`src/rtl/memory_stage.sv`:
```
// -----------------------------------------------------------------------------
// memory_stage
//   MEM stage of the 5-stage MIPS pipeline. It registers the execute-stage
//   results and runs loads/stores over a req/ack data-memory port. Load data
//   is lane-aligned and sign/zero-extended. Upstream is stalled while an access
//   is outstanding. A registered write-back bundle is presented to WB.
//
// Parameters
//   TIMEOUT       maximum cycles dmem_req is held without dmem_ack (>= 2)
//
// Ports
//   clk, rst_n    rising-edge clock, asynchronous active-low reset
//   ex_*          instruction fields from execute_stage, taken on ex_valid && !stall
//   stall         upstream must hold; high for every cycle an access is pending
//   dmem_req/we/addr/be/wdata   data-memory request, held stable until dmem_ack
//   dmem_ack/rdata              access completion and read data (same cycle)
//   wb_valid/en/dest/data       write-back bundle (wb_valid is a 1-cycle pulse)
//   exc_ovf, exc_misalign, bus_err   exception pulses qualified by wb_valid
// -----------------------------------------------------------------------------
module memory_stage #(
  parameter int TIMEOUT = 16
) (
  input  logic        clk,
  input  logic        rst_n,
  input  logic        ex_valid,
  input  logic [31:0] ex_alu_res,
  input  logic [31:0] ex_shift_res,
  input  logic [31:0] ex_dm_in,
  input  logic [31:0] ex_ea,
  input  logic        ex_ovfalu,
  input  logic        ex_res_sel,
  input  logic        ex_is_load,
  input  logic        ex_is_store,
  input  logic [1:0]  ex_size,
  input  logic        ex_unsigned,
  input  logic [4:0]  ex_dest,
  input  logic        ex_wb_en,
  output logic        stall,
  output logic        dmem_req,
  output logic        dmem_we,
  output logic [31:0] dmem_addr,
  output logic [3:0]  dmem_be,
  output logic [31:0] dmem_wdata,
  input  logic        dmem_ack,
  input  logic [31:0] dmem_rdata,
  output logic        wb_valid,
  output logic        wb_en,
  output logic [4:0]  wb_dest,
  output logic [31:0] wb_data,
  output logic        exc_ovf,
  output logic        exc_misalign,
  output logic        bus_err
);

  localparam int CNT_W = $clog2(TIMEOUT) + 1;
  localparam logic [CNT_W-1:0] CNT_LAST = CNT_W'(TIMEOUT - 1);

  typedef enum logic {
    IDLE   = 1'b0,
    ACCESS = 1'b1
  } state_t;

  state_t           state_q;
  state_t           state_d;
  logic [CNT_W-1:0] cnt_q;

  // Size encoding: 00 byte, 01 half, 1x word.
  function automatic logic [3:0] lane_be(input logic [1:0] size, input logic [1:0] lo);
    logic [3:0] be;
    if (size == 2'b00)      be = 4'b0001 << lo;
    else if (size == 2'b01) be = lo[1] ? 4'b1100 : 4'b0011;
    else                    be = 4'b1111;
    return be;
  endfunction

  function automatic logic [31:0] lane_wdata(input logic [1:0] size, input logic [31:0] d);
    logic [31:0] w;
    if (size == 2'b00)      w = {4{d[7:0]}};
    else if (size == 2'b01) w = {2{d[15:0]}};
    else                    w = d;
    return w;
  endfunction

  function automatic logic misaligned(input logic [1:0] size, input logic [1:0] lo);
    return ((size == 2'b01) && lo[0]) || (size[1] && (lo != 2'b00));
  endfunction

  // Pick the addressed lane out of the read word and extend it to 32 bits.
  function automatic logic [31:0] load_extend(input logic [1:0]  size,
                                              input logic [1:0]  lo,
                                              input logic        uns,
                                              input logic [31:0] rdata);
    logic [31:0]        shifted;
    logic signed [7:0]  b;
    logic signed [15:0] h;
    logic signed [31:0] s;
    shifted = rdata >> {lo, 3'b000};
    b = shifted[7:0];
    h = shifted[15:0];
    if (size == 2'b00) begin
      s = b;
      return uns ? {24'd0, shifted[7:0]} : s;
    end else if (size == 2'b01) begin
      s = h;
      return uns ? {16'd0, shifted[15:0]} : s;
    end
    return rdata;
  endfunction

  logic is_mem;
  logic ex_misalign;
  logic accept;

  assign is_mem      = ex_is_load | ex_is_store;
  assign ex_misalign = misaligned(ex_size, ex_ea[1:0]);
  assign accept      = ex_valid && (state_q == IDLE);

  always_ff @(posedge clk or negedge rst_n) begin
    if (!rst_n) state_q <= IDLE;
    else        state_q <= state_d;
  end

  always_comb begin
    state_d = state_q;
    case (state_q)
      IDLE:    if (accept && is_mem && !ex_misalign) state_d = ACCESS;
      ACCESS:  if (dmem_ack || (cnt_q == CNT_LAST))  state_d = IDLE;
      default: state_d = IDLE;
    endcase
  end

  // Timeout counter: counts ACCESS cycles without ack, cleared otherwise.
  always_ff @(posedge clk or negedge rst_n) begin
    if (!rst_n)
      cnt_q <= '0;
    else if ((state_q == ACCESS) && !dmem_ack && (cnt_q != CNT_LAST))
      cnt_q <= cnt_q + 1'b1;
    else
      cnt_q <= '0;
  end

  // ---- stage p1: memory-op fields captured at accept ----
  logic [31:0] addr_p1;
  logic [31:0] wdata_p1;
  logic [3:0]  be_p1;
  logic        we_p1;
  logic [1:0]  lo_p1;
  logic [1:0]  size_p1;
  logic        uns_p1;
  logic [4:0]  dest_p1;
  logic        wb_en_p1;

  always_ff @(posedge clk) begin
    if (accept) begin
      addr_p1  <= {ex_ea[31:2], 2'b00};
      wdata_p1 <= lane_wdata(ex_size, ex_dm_in);
      be_p1    <= lane_be(ex_size, ex_ea[1:0]);
      we_p1    <= ex_is_store;
      lo_p1    <= ex_ea[1:0];
      size_p1  <= ex_size;
      uns_p1   <= ex_unsigned;
      dest_p1  <= ex_dest;
      wb_en_p1 <= ex_wb_en;
    end
  end

  // The request is decoded from state so an async reset removes it at once;
  // the remaining bus fields are gated so they read 0 whenever idle.
  assign stall      = (state_q == ACCESS);
  assign dmem_req   = (state_q == ACCESS);
  assign dmem_we    = dmem_req & we_p1;
  assign dmem_addr  = dmem_req ? addr_p1  : 32'd0;
  assign dmem_be    = dmem_req ? be_p1    : 4'd0;
  assign dmem_wdata = dmem_req ? wdata_p1 : 32'd0;

  // ---- stage p2: write-back bundle ----
  always_ff @(posedge clk or negedge rst_n) begin
    if (!rst_n) begin
      wb_valid     <= 1'b0;
      wb_en        <= 1'b0;
      wb_dest      <= 5'd0;
      wb_data      <= 32'd0;
      exc_ovf      <= 1'b0;
      exc_misalign <= 1'b0;
      bus_err      <= 1'b0;
    end else begin
      wb_valid     <= 1'b0;
      wb_en        <= 1'b0;
      exc_ovf      <= 1'b0;
      exc_misalign <= 1'b0;
      bus_err      <= 1'b0;
      if (state_q == IDLE) begin
        if (accept && !is_mem) begin
          wb_valid <= 1'b1;
          wb_en    <= ex_wb_en & ~ex_ovfalu;
          wb_dest  <= ex_dest;
          wb_data  <= ex_res_sel ? ex_shift_res : ex_alu_res;
          exc_ovf  <= ex_ovfalu;
        end else if (accept && ex_misalign) begin
          wb_valid     <= 1'b1;
          wb_dest      <= ex_dest;
          wb_data      <= 32'd0;
          exc_misalign <= 1'b1;
        end
      end else begin
        // An ack in the final timeout cycle still completes normally.
        if (dmem_ack) begin
          wb_valid <= 1'b1;
          wb_dest  <= dest_p1;
          if (we_p1) begin
            wb_data <= 32'd0;
          end else begin
            wb_en   <= wb_en_p1;
            wb_data <= load_extend(size_p1, lo_p1, uns_p1, dmem_rdata);
          end
        end else if (cnt_q == CNT_LAST) begin
          wb_valid <= 1'b1;
          wb_dest  <= dest_p1;
          wb_data  <= 32'd0;
          bus_err  <= 1'b1;
        end
      end
    end
  end

endmodule

```
`config.mk`:
```
export PLATFORM = ihp-sg13g2
export DESIGN_NAME = memory_stage
export DESIGN_NICKNAME = d
export VERILOG_FILES = /design/src/rtl/memory_stage.sv
export SDC_FILE = /design/constraint.sdc
export NUM_CORES = 1
export LEC_CHECK = 0
export BUFFER_PORTS_ARGS = -buffer_cell sg13g2_buf_2
export CORE_ASPECT_RATIO = 1.5
export CORE_MARGIN = 20
export CORE_UTILIZATION = 25
export CTS_CLUSTER_DIAMETER = 60
export DETAILED_ROUTE_END_ITERATION = 10
export GPL_TIMING_DRIVEN = 0
export SYNTH_ARGS = -nofsm -noshare
export SYNTH_HDL_FRONTEND = slang
export SYNTH_SLANG_ARGS = --single-unit
```
`constraint.sdc`:
```
create_clock -name clk -period 1.5 [get_ports clk]
set_clock_uncertainty 0.15 [all_clocks]
set_input_delay 0.15 -clock clk [delete_from_list [all_inputs] [get_ports clk]]
set_output_delay 0.15 -clock clk [all_outputs]
set_load 0.005 [all_outputs]
```
==> summary.md, run 1 <==
| Metric | Value |
|---|---|
| Die W | 221.1 um |
| Initial Utilization | 0.2533 |
| TritonCTS Buffers | 49 |
| Htree depth | 5 |
| CTS tree | built |
| Yosys top cell area share | 0.5018 |
| Kind of critical path | register to register |
| Highest cell delay on the worst timing path | between 0.2 and 0.25 ns |
| Tapcells | 0 |
| Vias in the first global route | 7,868 |
| Hold Crit Class | primary input to register |
| IO Pins | 290 |
| Max Fclk | 681.6 MHz |
| Setup TNS | 0 ns |
| Max-fanout violation count | 1 |
| Yosys reg bits | around 130 |
| Die height | roughly 310 um |
| Clock sink count | approximately 130 |
| Port bufs | 286 |
| Final setup viols | 0 |
| Slowest CP cell | dfrbpq_2 |
| Final period util | 0.9781 |
| Crit. Startpoint | dmem_req |
| Reg2reg end | wb_data[26] |
| FILL cells | around 2,900 |
| Max clock buf depth | 3 |
| Global route total overflow | 0 |
| Row count | 71 |
| Power Total | around 0.012 W |
| Seq/Total Area, Yosys | 0.5018 |
| First-pass GRT wire length | 64,330 um |
| Vias | a little under 8,000 |
| Most common cell in the netlist | dfrbpq_1 |
| Slack of the critical path | 0.03291 ns |
| Root Buffer | buf_8 |
| Minimum clock period | 1.467 ns |
| Syn Inst Count | between 700 and 800 |
| Dpl ws | -0.5560 ns |
| CP Cell Sequence | inv_2 > nor3_2 > and2_1 > buf_2 > buf_8 > buf_2 > a22oi_1 > nand3_1 |
| Non-Filler Instances | 1,383 |
| RSZ-0062 raised after global routing | yes |
| Setup crit end | wb_data[26] |
| Layout Nets | 1,560 |
| P_leak | 1928 nW |
| Pwr per Cell Area | 590.3 mW/mm2 |
| Detailed-router iteration count before antenna repair | 5 |
| Cell area after synthesis | between 0.01 and 0.015 mm2 |
| Syn_area_per_cell | 17.35 um2 |
| Setup crit start kind | register |
| CP Max Fanout | 8 |
| Clock Latency Late Sink | about 0.37 ns |
| 1st-iter DRT viols | 521 |
| Final wirelength | 45,990 um |
| Top cells by area, synth | dfrbpq_1 (50%), mux2_1 (14%), and2_1 (5.5%) |
| Status | finished, violations left |
| CP endpoint kind | register |
| Worst EP arrival | 1.57 ns |
| Hold Vio Cnt, Final | 0 |
| Clk pin slew, worst setup/hold paths | 0.03 ns |
| Distinct cells, synth | 30 |
| FF-to-FF path depth | 8 |
| Share of cells above drive strength 1 | 0.3015 |
| # DRC | 0 |
| Worst reg2reg path startpoint | dmem_req |
| CP most frequent cell | buf_2 |
| Slew Limit Fails | 0 |
| Failing checks | fanout limit |
| Relative slew slack | 0.8770 |
| YS warnings | 1 |
| R2r setup slk | about 0.033 ns |
| Fin util | 0.4342 |
| DR vias/cell | 5.639 |
| P&R area growth vs syn | 71.42% |
| Cell count after placement | about 1,100 |
| Antenna diodes | 0 |
| Die area | just under 0.07 mm2 |
| DP HPWL | 33,150 um |
| Tightest Pin Transition | 0.3084 ns |
| GR Util All Layers | 0.08631 |
| Most frequent cells after synthesis | dfrbpq_1 (126), mux2_1 (93), and2_1 (75) |
| Yosys top cell by area | dfrbpq_1 |
| Synth Flop Type | dfrbpq_1 |
| Initial antenna violation count | 0 |
| Post-route ant nets | 0 |
| Maxcap violations | 0 |
| Worst EP required | 1.60 ns |
| Core footprint | 0.04857 mm2 |
| Largest net degree at the start of global routing | 17 |
| DR WL/cell | approximately 33 um |
| RD Place Congestion | 0.5509 |
| Peak supply drop | 9767 uV |
-- final cells by class --
class	count	area, um2	area share
Timing Repair Buffer	546	6492	0.3079
Inverter	10	56.25	0.002667
Tie cell	80	580.6	0.02753
Sequential cell	126	6183	0.2932
Clock buffer	49	1504	0.07133
Buffer	60	733.0	0.03476
Multi-Input combinational cell	510	5527	0.2621
Clock inverter	2	10.89	0.0005163
-- how the worst min path moves through the flow --
stage / slack [ns] / cells after the start / start / endpoint
final: 0.04 / 4 / ex_size[1] / wdata_p1[9]
after global placement: 0.12 / 1 / cnt_q[4] / bus_err
after CTS: 0.008 / 4 / ex_size[1] / wdata_p1[9]
after floorplan: 0.09 / 1 / ex_ovfalu / exc_ovf
after global routing: 0.04 / 2 / rst_n / wb_data[15]
after detailed placement: 0.12 / 2 / wdata_p1[29] / wdata_p1[29]
-- registers in the layout, summed over array words and instances (netlist names) --
name	count
size_p1	2
dest_p1	5
be_p1	4
dmem_req	1
cnt_q	5
exc_misalign	1
exc_ovf	1
wdata_p1	32
wb_en	1
wb_valid	1
uns_p1	1
lo_p1	2
wb_data	32
wb_en_p1	1
bus_err	1
wb_dest	5
we_p1	1
addr_p1	30
-- report_power, final --
| group | switching, W | internal, W | total, W |
|---|---|---|---|
| clock network | 0.00135 | 0.00316 | 0.00451 |
| registers | 0.000195 | 0.00529 | 0.00548 |
| logic | 0.00106 | 0.00139 | 0.00246 |
| total | 0.00260 | 0.00984 | 0.0124 |
-- placed cells by master (no fill, tap or decap), types with 2 or more instances in the layout --
master	netlist	routed
buf_2	10	314
dlygate4sd3_1	0	185
dfrbpq_1	126	120
mux2_1	93	93
tiehi	1	78
and2_1	75	75
buf_1	39	72
nand2_1	67	67
o21ai_1	65	65
a21oi_1	63	57
buf_8	3	45
a22oi_1	34	34
nand2b_1	24	24
buf_16	0	23
nand3_1	20	20
nor2b_1	21	19
buf_4	9	16
nor2_1	16	15
inv_1	9	11
or2_1	10	10
a21o_1	7	7
a21oi_2	0	6
dfrbpq_2	0	6
nor2b_2	2	4
nor3_1	3	3
xor2_1	2	2
nand4_1	2	2
and3_1	2	2
tielo	1	2
-- metrics by stage --
stage | area, um2 | hold WS (ns)
finish | 21090 | 0.03535
global route | 21090 | 0.03592
CTS | 20880 | 0.007843
detailed placement | 15860 | 0.1244
global placement | 15460 | 0.1170
floorplan | 12870 | 0.08654
-- per-layer routing --
metal / vias to the layer above / GRT usage / wire length, um
Metal1: 3812 / - / -
Metal2: 3690 / 0.2371 / 25800
Metal3: 297 / 0.1168 / 17930
Metal4: 0 / 0.003964 / 2267
Metal5: - / 0 / 0
-- timing repair --
| action | in CTS | in global routing |
|---|---|---|
| resized for setup | 61 | 40 |
| hold buffers | 185 | 0 |
| setup buffers | 11 | 10 |
| cloned | 0 | 0 |
| setup endpoints to repair | 130 | 122 |
| hold endpoints to repair | 123 | 0 |
| pin swaps | 0 | 9 |
-- cell families after synthesis --
group,count (synthesis),share of synthesized area
other,2,0.001180
AOI/OAI and AO/OA,170,0.1328
buffers and inverters,71,0.05133
DFF,126,0.5018
xor gates and xnor gates,3,0.003540
muxes,94,0.1403
and+or+nand+nor,243,0.1690
-- critical path: cells and delay by family, from the launching register on --
kind / cells / cell delay, ns
buffers and inverters: 4 / 0.46
AOI/OAI and AO/OA: 1 / 0.10
and+or+nand+nor: 3 / 0.41
DFF: 1 / 0.21
Note: power is estimated with default switching activity, not from simulation.
==> inputs of run 2 (changes only) <==
- CTS_BUF_LIST: unset -> sg13g2_buf_8
- REMOVE_ABC_BUFFERS: unset -> 1
- clock period: 1.5 -> 1.3 ns (I/O delays scaled with it)
==> summary.md, run 2 (synthesized netlist as in run 1, its figures left out) <==
| Metric | Value |
|---|---|
| Initial antenna violation count | 1 (+1) |
| Global route total overflow | 0 (unchanged) |
| Detailed-router iteration count before antenna repair | 5 (unchanged) |
| Core footprint | 0.04857 mm2 (unchanged) |
| CTS tree | built |
| Kind of critical path | register to register |
| Setup crit start kind | register |
| Clock power share | 0.306 (-0.056) |
| CP Cell Sequence | nand4_1 > o21ai_1 > nand3_1 > buf_8 > buf_16 > buf_16 > buf_2 > buf_16 > a22oi_1 > o21ai_1 |
| Tapcells | 0 (unchanged) |
| IO Pins | 290 (unchanged) |
| Internal Pwr Total | 0.01066 W (+8.3%) |
| Maxcap violations | 0 (unchanged) |
| TritonCTS Buffers | 49 (unchanged) |
| Commonest non-fill, non-tap cell in the layout | buf_2 |
| Sequential power share | 0.470 (+0.030) |
| Die height | 311.7 um (unchanged) |
| Switch Pwr | 0.002846 W (+9.3%) |
| GR Util All Layers | 0.08190 (-0.004402) |
| R2r setup slk | -0.17 ns (-0.21 ns) |
| Status | finished, violations left |
| Largest net degree at the start of global routing | 17 (unchanged) |
| DR vias/cell | 5.568 (-1.3%) |
| Share of cells above drive strength 1 | 0.3263 (+0.02474) |
| Peak supply drop | 6619 uV (-32%) |
| Final period util | 1.134 (+0.1564) |
| Die W | 221.1 um (unchanged) |
| Hold Vio Cnt, Final | 0 (unchanged) |
| Failing checks | fanout limit, setup timing |
| First-pass GRT wire length | 62,130 um (-3.4%) |
| 1st-iter DRT viols | 523 (+0.38%) |
| Die area | 0.06892 mm2 (unchanged) |
| Setup TNS | -3.840 ns (-3.840 ns) |
| Clk pin slew, worst setup/hold paths | 0.02 ns (about the same) |
| Vias | 7,612 (-2.4%) |
| CP Max Fanout | 3 (-5) |
| Post-route ant nets | 0 (unchanged) |
| CP delay by family, top | buffers and inverters |
| Antenna diodes | 0 (unchanged) |
| Pwr per Cell Area | 638.1 mW/mm2 (+8.1%) |
| Reg2reg end | wb_data[9] |
| Clock Latency Late Sink | 0.30 ns (-0.07 ns) |
| DRT Metal2 WL | 22,870 um (-11%) |
| # DRC | 0 (unchanged) |
| Commonest non-fill, non-tap cells in the layout | buf_2 (305), dlygate4sd3_1 (158), dfrbpq_1 (120), mux2_1 (93) |
| Max clock buf depth | 3 (unchanged) |
| Hold Crit Class | primary input to register |
| Htree depth | 5 (unchanged) |
| Hold Path Sink | be_p1[2] |
| Hold Startpoint | ex_ea[0] |
| Slew Limit Fails | 0 (unchanged) |
| WHS Path Cells | 4 (unchanged) |
| Initial Utilization | 0.2533 (unchanged) |
| CP most frequent cell | buf_16 |
| Cell count after placement | 1,103 (-2.2%) |
| Highest cell delay on the worst timing path | 0.18 ns (-0.03 ns) |
| Worst EP arrival | 1.51 ns (-0.06 ns) |
| FF-to-FF path depth | 10 (+2) |
| P_leak | 1937 nW (+0.46%) |
| RSZ-0062 raised after global routing | yes |
| Power Total | 0.01351 W (+8.5%) |
| Vias in the first global route | 7,746 (-1.6%) |
| DP HPWL | 30,590 um (-7.7%) |
| Relative slew slack | 0.8954 (+0.01839) |
| DR WL/cell | 32.10 um (-3.5%) |
| Metal3 routed WL | 19,000 um (+6.0%) |
| Max Fclk | 678.0 MHz (-0.53%) |
| P&R area growth vs syn | 72.11% |
| Root Buffer | buf_8 |
| Port bufs | 287 (+0.35%) |
| RD Place Congestion | 0.5786 (+5.0%) |
| Worst reg2reg path startpoint | cnt_q[3] |
| WL Metal4 | 1991 um (-12%) |
| Row count | 71 (unchanged) |
| Layout Nets | 1,544 (-1.0%) |
| Buf/Inv on CP | 5 (+1) |
| Sw frac | 0.2106 (+0.001467) |
| Max-fanout violation count | 1 (unchanged) |
| Slowest CP cell | dfrbpq_1 |
| Tightest Pin Transition | 0.2623 ns (-0.04611 ns) |
| Combinational power share | 0.224 (+0.027) |
| Clock sink count | 126 (unchanged) |
| Slack of the critical path | -0.1748 ns (-0.2077 ns) |
| Non-Filler Instances | 1,367 (-1.2%) |
| Biggest regs | wb_data: 32 flops, wdata_p1: 32 flops, addr_p1: 30 flops |
| Worst EP required | 1.34 ns (-0.26 ns) |
| CP endpoint kind | register |
| Minimum clock period | 1.475 ns (+0.007745 ns) |
| Final setup viols | 38 (+38) |
| Final wirelength | 43,880 um (-4.6%) |
==> run 2: cell types whose count changed in the layout (fill, tap and decap cells not counted), sizes merged <==
cell | before | now
buf | 470 | 481
dlygate4sd3 | 185 | 158
==> run 2: power by group through the flow <==
stage,combinational (W),clock [W],sequential [W]
after detailed placement,0.00203,0,0.00637
after CTS,0.00284,0.00419,0.00635
final,0.00303,0.00413,0.00635
after floorplan,0.000979,0,0.00637
after global routing,0.00325,0.00441,0.00640
after global placement,0.00187,0,0.00646
==> run 2: routing by layer <==
layer   vias up  track usage  part of all wire
Metal5        -            0           0.00018
Metal4        2     0.005600             0.045
Metal3      233       0.1251              0.43
Metal2     3594       0.2052              0.52
Metal1     3783            -                 -
==> run 2: worst reg2reg max path, delay by kind of cell, from the launching register on <==
family                 cells  stage delay (ns)
AND/OR/NAND/NOR            2             0.31
flip-flops                 1             0.18
buffers and inverters      5             0.44
AO/OA/AOI/OAI              3             0.29
==> run 2: area by class of cell <==
cell class | instances | area (um2)
Tie cell | 80 | 580.6
Timing Repair Buffer | 590 | 7622
Clock inverter | 2 | 10.89
Inverter | 10 | 61.69
Multi-Input combinational cell | 510 | 5558
Fill cell | 2810 | 27390
Clock buffer | 49 | 1156
Sequential cell | 126 | 6183
==> run 2: what timing repair did <==
action	CTS	global route
hold buffers	158	0
endpoints found under the hold margin	121	0
setup buffers	60	17
gates resized for setup	172	41
pin swaps	26	10
cloned	0	0
setup endpoints to repair	190	109
==> run 2: how the worst max path moves through the flow <==
stage	startpoint	to	cells past startpoint
after CTS	cnt_q[1]	wb_data[15]	9
after floorplan	dmem_req	wb_data[15]	4
final	cnt_q[3]	wb_data[9]	10
after global routing	cnt_q[1]	wb_data[15]	9
after global placement	dmem_req	wb_data[15]	4
after detailed placement	dmem_req	wb_data[15]	11
==> run 2: through the flow <==
stage / setup slack [ns] / instance area [um2] / hold slack [ns] / util
6_report: -0.1748 / 21170 / 0.02884 / 0.4359
5_1_grt: -0.2519 / 21170 / 0.008064 / 0.4359
4_1_cts: -0.1461 / 20770 / 0.00006833 / 0.4278
3_5_place_dp: -1.139 / 15550 / 0.1265 / 0.3202
3_3_place_gp: -3.571 / 14900 / 0.1202 / 0.3067
2_1_floorplan: -1.852 / 12290 / 0.06654 / -
==> inputs of run 3 (changes only) <==
- CELL_PAD_IN_SITES_DETAIL_PLACEMENT: unset -> 0
- CELL_PAD_IN_SITES_GLOBAL_PLACEMENT: unset -> 2
- PLACE_DENSITY_LB_ADDON: unset -> 0.1
==> summary.md, run 3 (synthesized netlist as in run 1, its figures left out) <==
| Metric | Value |
|---|---|
| Die height | 311.7 um (unchanged) |
| Kind of critical path | register to register |
| Tapcells | 0 (unchanged) |
| Largest net degree at the start of global routing | 17 (unchanged) |
| FILL cells | 2,952 (+5.1%) |
| Slack of the critical path | -0.1145 ns (+0.06030 ns) |
| Fin util | 0.4398 (+0.003811) |
| Row count | 71 (unchanged) |
| Setup crit start kind | register |
| Hold Vio Cnt, Final | 0 (unchanged) |
| Clock sink count | 126 (unchanged) |
| Dpl ws | -0.9984 ns (+0.1408 ns) |
| Relative slew slack | 0.8904 (-0.004956) |
| Max clock buf depth | 3 (unchanged) |
| Initial Utilization | 0.2533 (unchanged) |
| Power Total | 0.01343 W (-0.60%) |
| Slew Limit Fails | 0 (unchanged) |
| Final wirelength | 42,600 um (-2.9%) |
| Multi-input logic area | 0.005599 mm2 (+0.75%) |
| Cell count after placement | 1,101 (-0.18%) |
| Detailed-router iteration count before antenna repair | 6 (+1) |
| DP HPWL | 32,660 um (+6.8%) |
| P_leak | 1906 nW (-1.6%) |
| CTS tree | built |
| Biggest regs | wb_data: 32 flops, wdata_p1: 32 flops, addr_p1: 30 flops |
| Max Fclk | 706.9 MHz (+4.3%) |
| Vias in the first global route | 7,694 (-0.67%) |
| Minimum clock period | 1.415 ns (-0.06030 ns) |
| Hold Crit Class | primary input to register |
| Htree depth | 5 (unchanged) |
| P&R area growth vs syn | 73.61% |
| Pwr per Cell Area | 628.8 mW/mm2 (-1.5%) |
| Initial antenna violation count | 0 (-1) |
| DR WL/cell | 31.44 um (-2.1%) |
| First-pass GRT wire length | 60,690 um (-2.3%) |
| IO Pins | 290 (unchanged) |
| Die area | 0.06892 mm2 (unchanged) |
| Final period util | 1.088 (-0.04638) |
| Post-route ant nets | 0 (unchanged) |
| Share of cells above drive strength 1 | 0.3373 (+0.01101) |
| Max-fanout violation count | 1 (unchanged) |
| # DRC | 0 (unchanged) |
| Clock Latency Late Sink | 0.31 ns (about the same) |
| Maxcap violations | 0 (unchanged) |
| Antenna diodes | 0 (unchanged) |
| Commonest non-fill, non-tap cells in the layout | buf_2 (305), dlygate4sd3_1 (153), dfrbpq_1 (119), mux2_1 (93), tiehi (78) |
| CP Max Fanout | 8 (+5) |
| Global route total overflow | 0 (unchanged) |
| Crit. Startpoint | cnt_q[3] |
| FF/Latch Area | 0.006185 mm2 (about the same) |
| TritonCTS Buffers | 49 (unchanged) |
| GR Util All Layers | 0.08069 (-0.001220) |
| Failing checks | fanout limit, setup timing |
| Status | finished, violations left |
| RSZ-0062 raised after global routing | yes |
| Non-Filler Instances | 1,355 (-0.88%) |
| 1st-iter DRT viols | 277 (-47%) |
| Hold Startpoint | ex_alu_res[7] |
| Tightest Pin Transition | 0.2747 ns (+0.01243 ns) |
| Peak supply drop | 18,150 uV (+170%) |
| RD Place Congestion | 0.5439 (-6.0%) |
| Root Buffer | buf_8 |
| Setup TNS | -2.836 ns (+1.004 ns) |
| Worst EP required | 1.33 ns (about the same) |
| DR vias/cell | 5.179 (-7.0%) |
| Final setup viols | 75 (+97%) |
| Die W | 221.1 um (unchanged) |
| Clk pin slew, worst setup/hold paths | 0.02 ns (about the same) |
| CP endpoint kind | register |
| Worst EP arrival | 1.44 ns (-0.07 ns) |
| Port bufs | 287 (unchanged) |
| Commonest non-fill, non-tap cell in the layout | buf_2 |
| Core footprint | 0.04857 mm2 (unchanged) |
| Worst reg2reg path startpoint | cnt_q[3] |
| Vias | 7,017 (-7.8%) |
| Layout Nets | 1,532 (-0.78%) |
[run 3: changes by cell type in the layout (fill, tap and decap cells not counted), sizes merged]
cell         previous run  this run
dlygate4sd3           158       153
buf                   481       474
[run 3: area by class of cell]
| cell class | instances | share of cell area |
|---|---|---|
| sequential | 126 | 0.2896 |
| clock buffer | 49 | 0.05412 |
| inverter | 10 | 0.003398 |
| timing repair buffer | 578 | 0.3630 |
| clock inverter | 2 | 0.0005097 |
| tie | 80 | 0.02719 |
| multi-input combinational | 510 | 0.2622 |
[run 3: routing by layer]
metal | track usage | vias up | routed length (um)
Metal3 | 0.1292 | 63 | 19500
Metal2 | 0.2001 | 3199 | 22710
Metal5 | 0 | - | 0
Metal1 | - | 3755 | -
Metal4 | 0.0001258 | 0 | 387
[run 3: repair_timing]
action,CTS,global route
setup buffers,54,13
hold endpoints to repair,121,1
endpoints found under the setup margin,183,165
pin swaps,35,31
gates resized for setup,171,52
hold buffers,152,1
[run 3: final timing paths]
kind                                to  slack [ns]  depth (start not counted)
max                        wb_data[27]       -0.11                          9
min in group asynchronous   wb_data[5]        0.10                          2
min                         wb_data[7]       0.008                          4
max in group asynchronous     dmem_req        0.40                          4
max reg2reg                wb_data[27]       -0.11                          9
min reg2reg                   be_p1[1]        0.13                          2
[run 3: critical path: stages, from the launching register on]
cell and delay, ns:
dfrbpq_2 0.19, nand4_1 0.17, o21ai_1 0.17, nand3_1 0.15, buf_8 0.13, buf_16 0.08
buf_16 0.08, buf_16 0.08, nand2_2 0.03, nand3_1 0.07
[run 3: stage by stage]
step                cell area [um2]  hold slack [ns]
floorplan                     12290          0.06654
global placement              14900           0.1213
detailed placement            15530           0.1253
CTS                           20760         0.001523
global route                  21360         0.003843
finish                        21360         0.007546
[run 3: power breakdown]
part           internal (W)  switching, W
clock               0.00276       0.00136
sequential          0.00610      0.000230
combinational       0.00179       0.00118
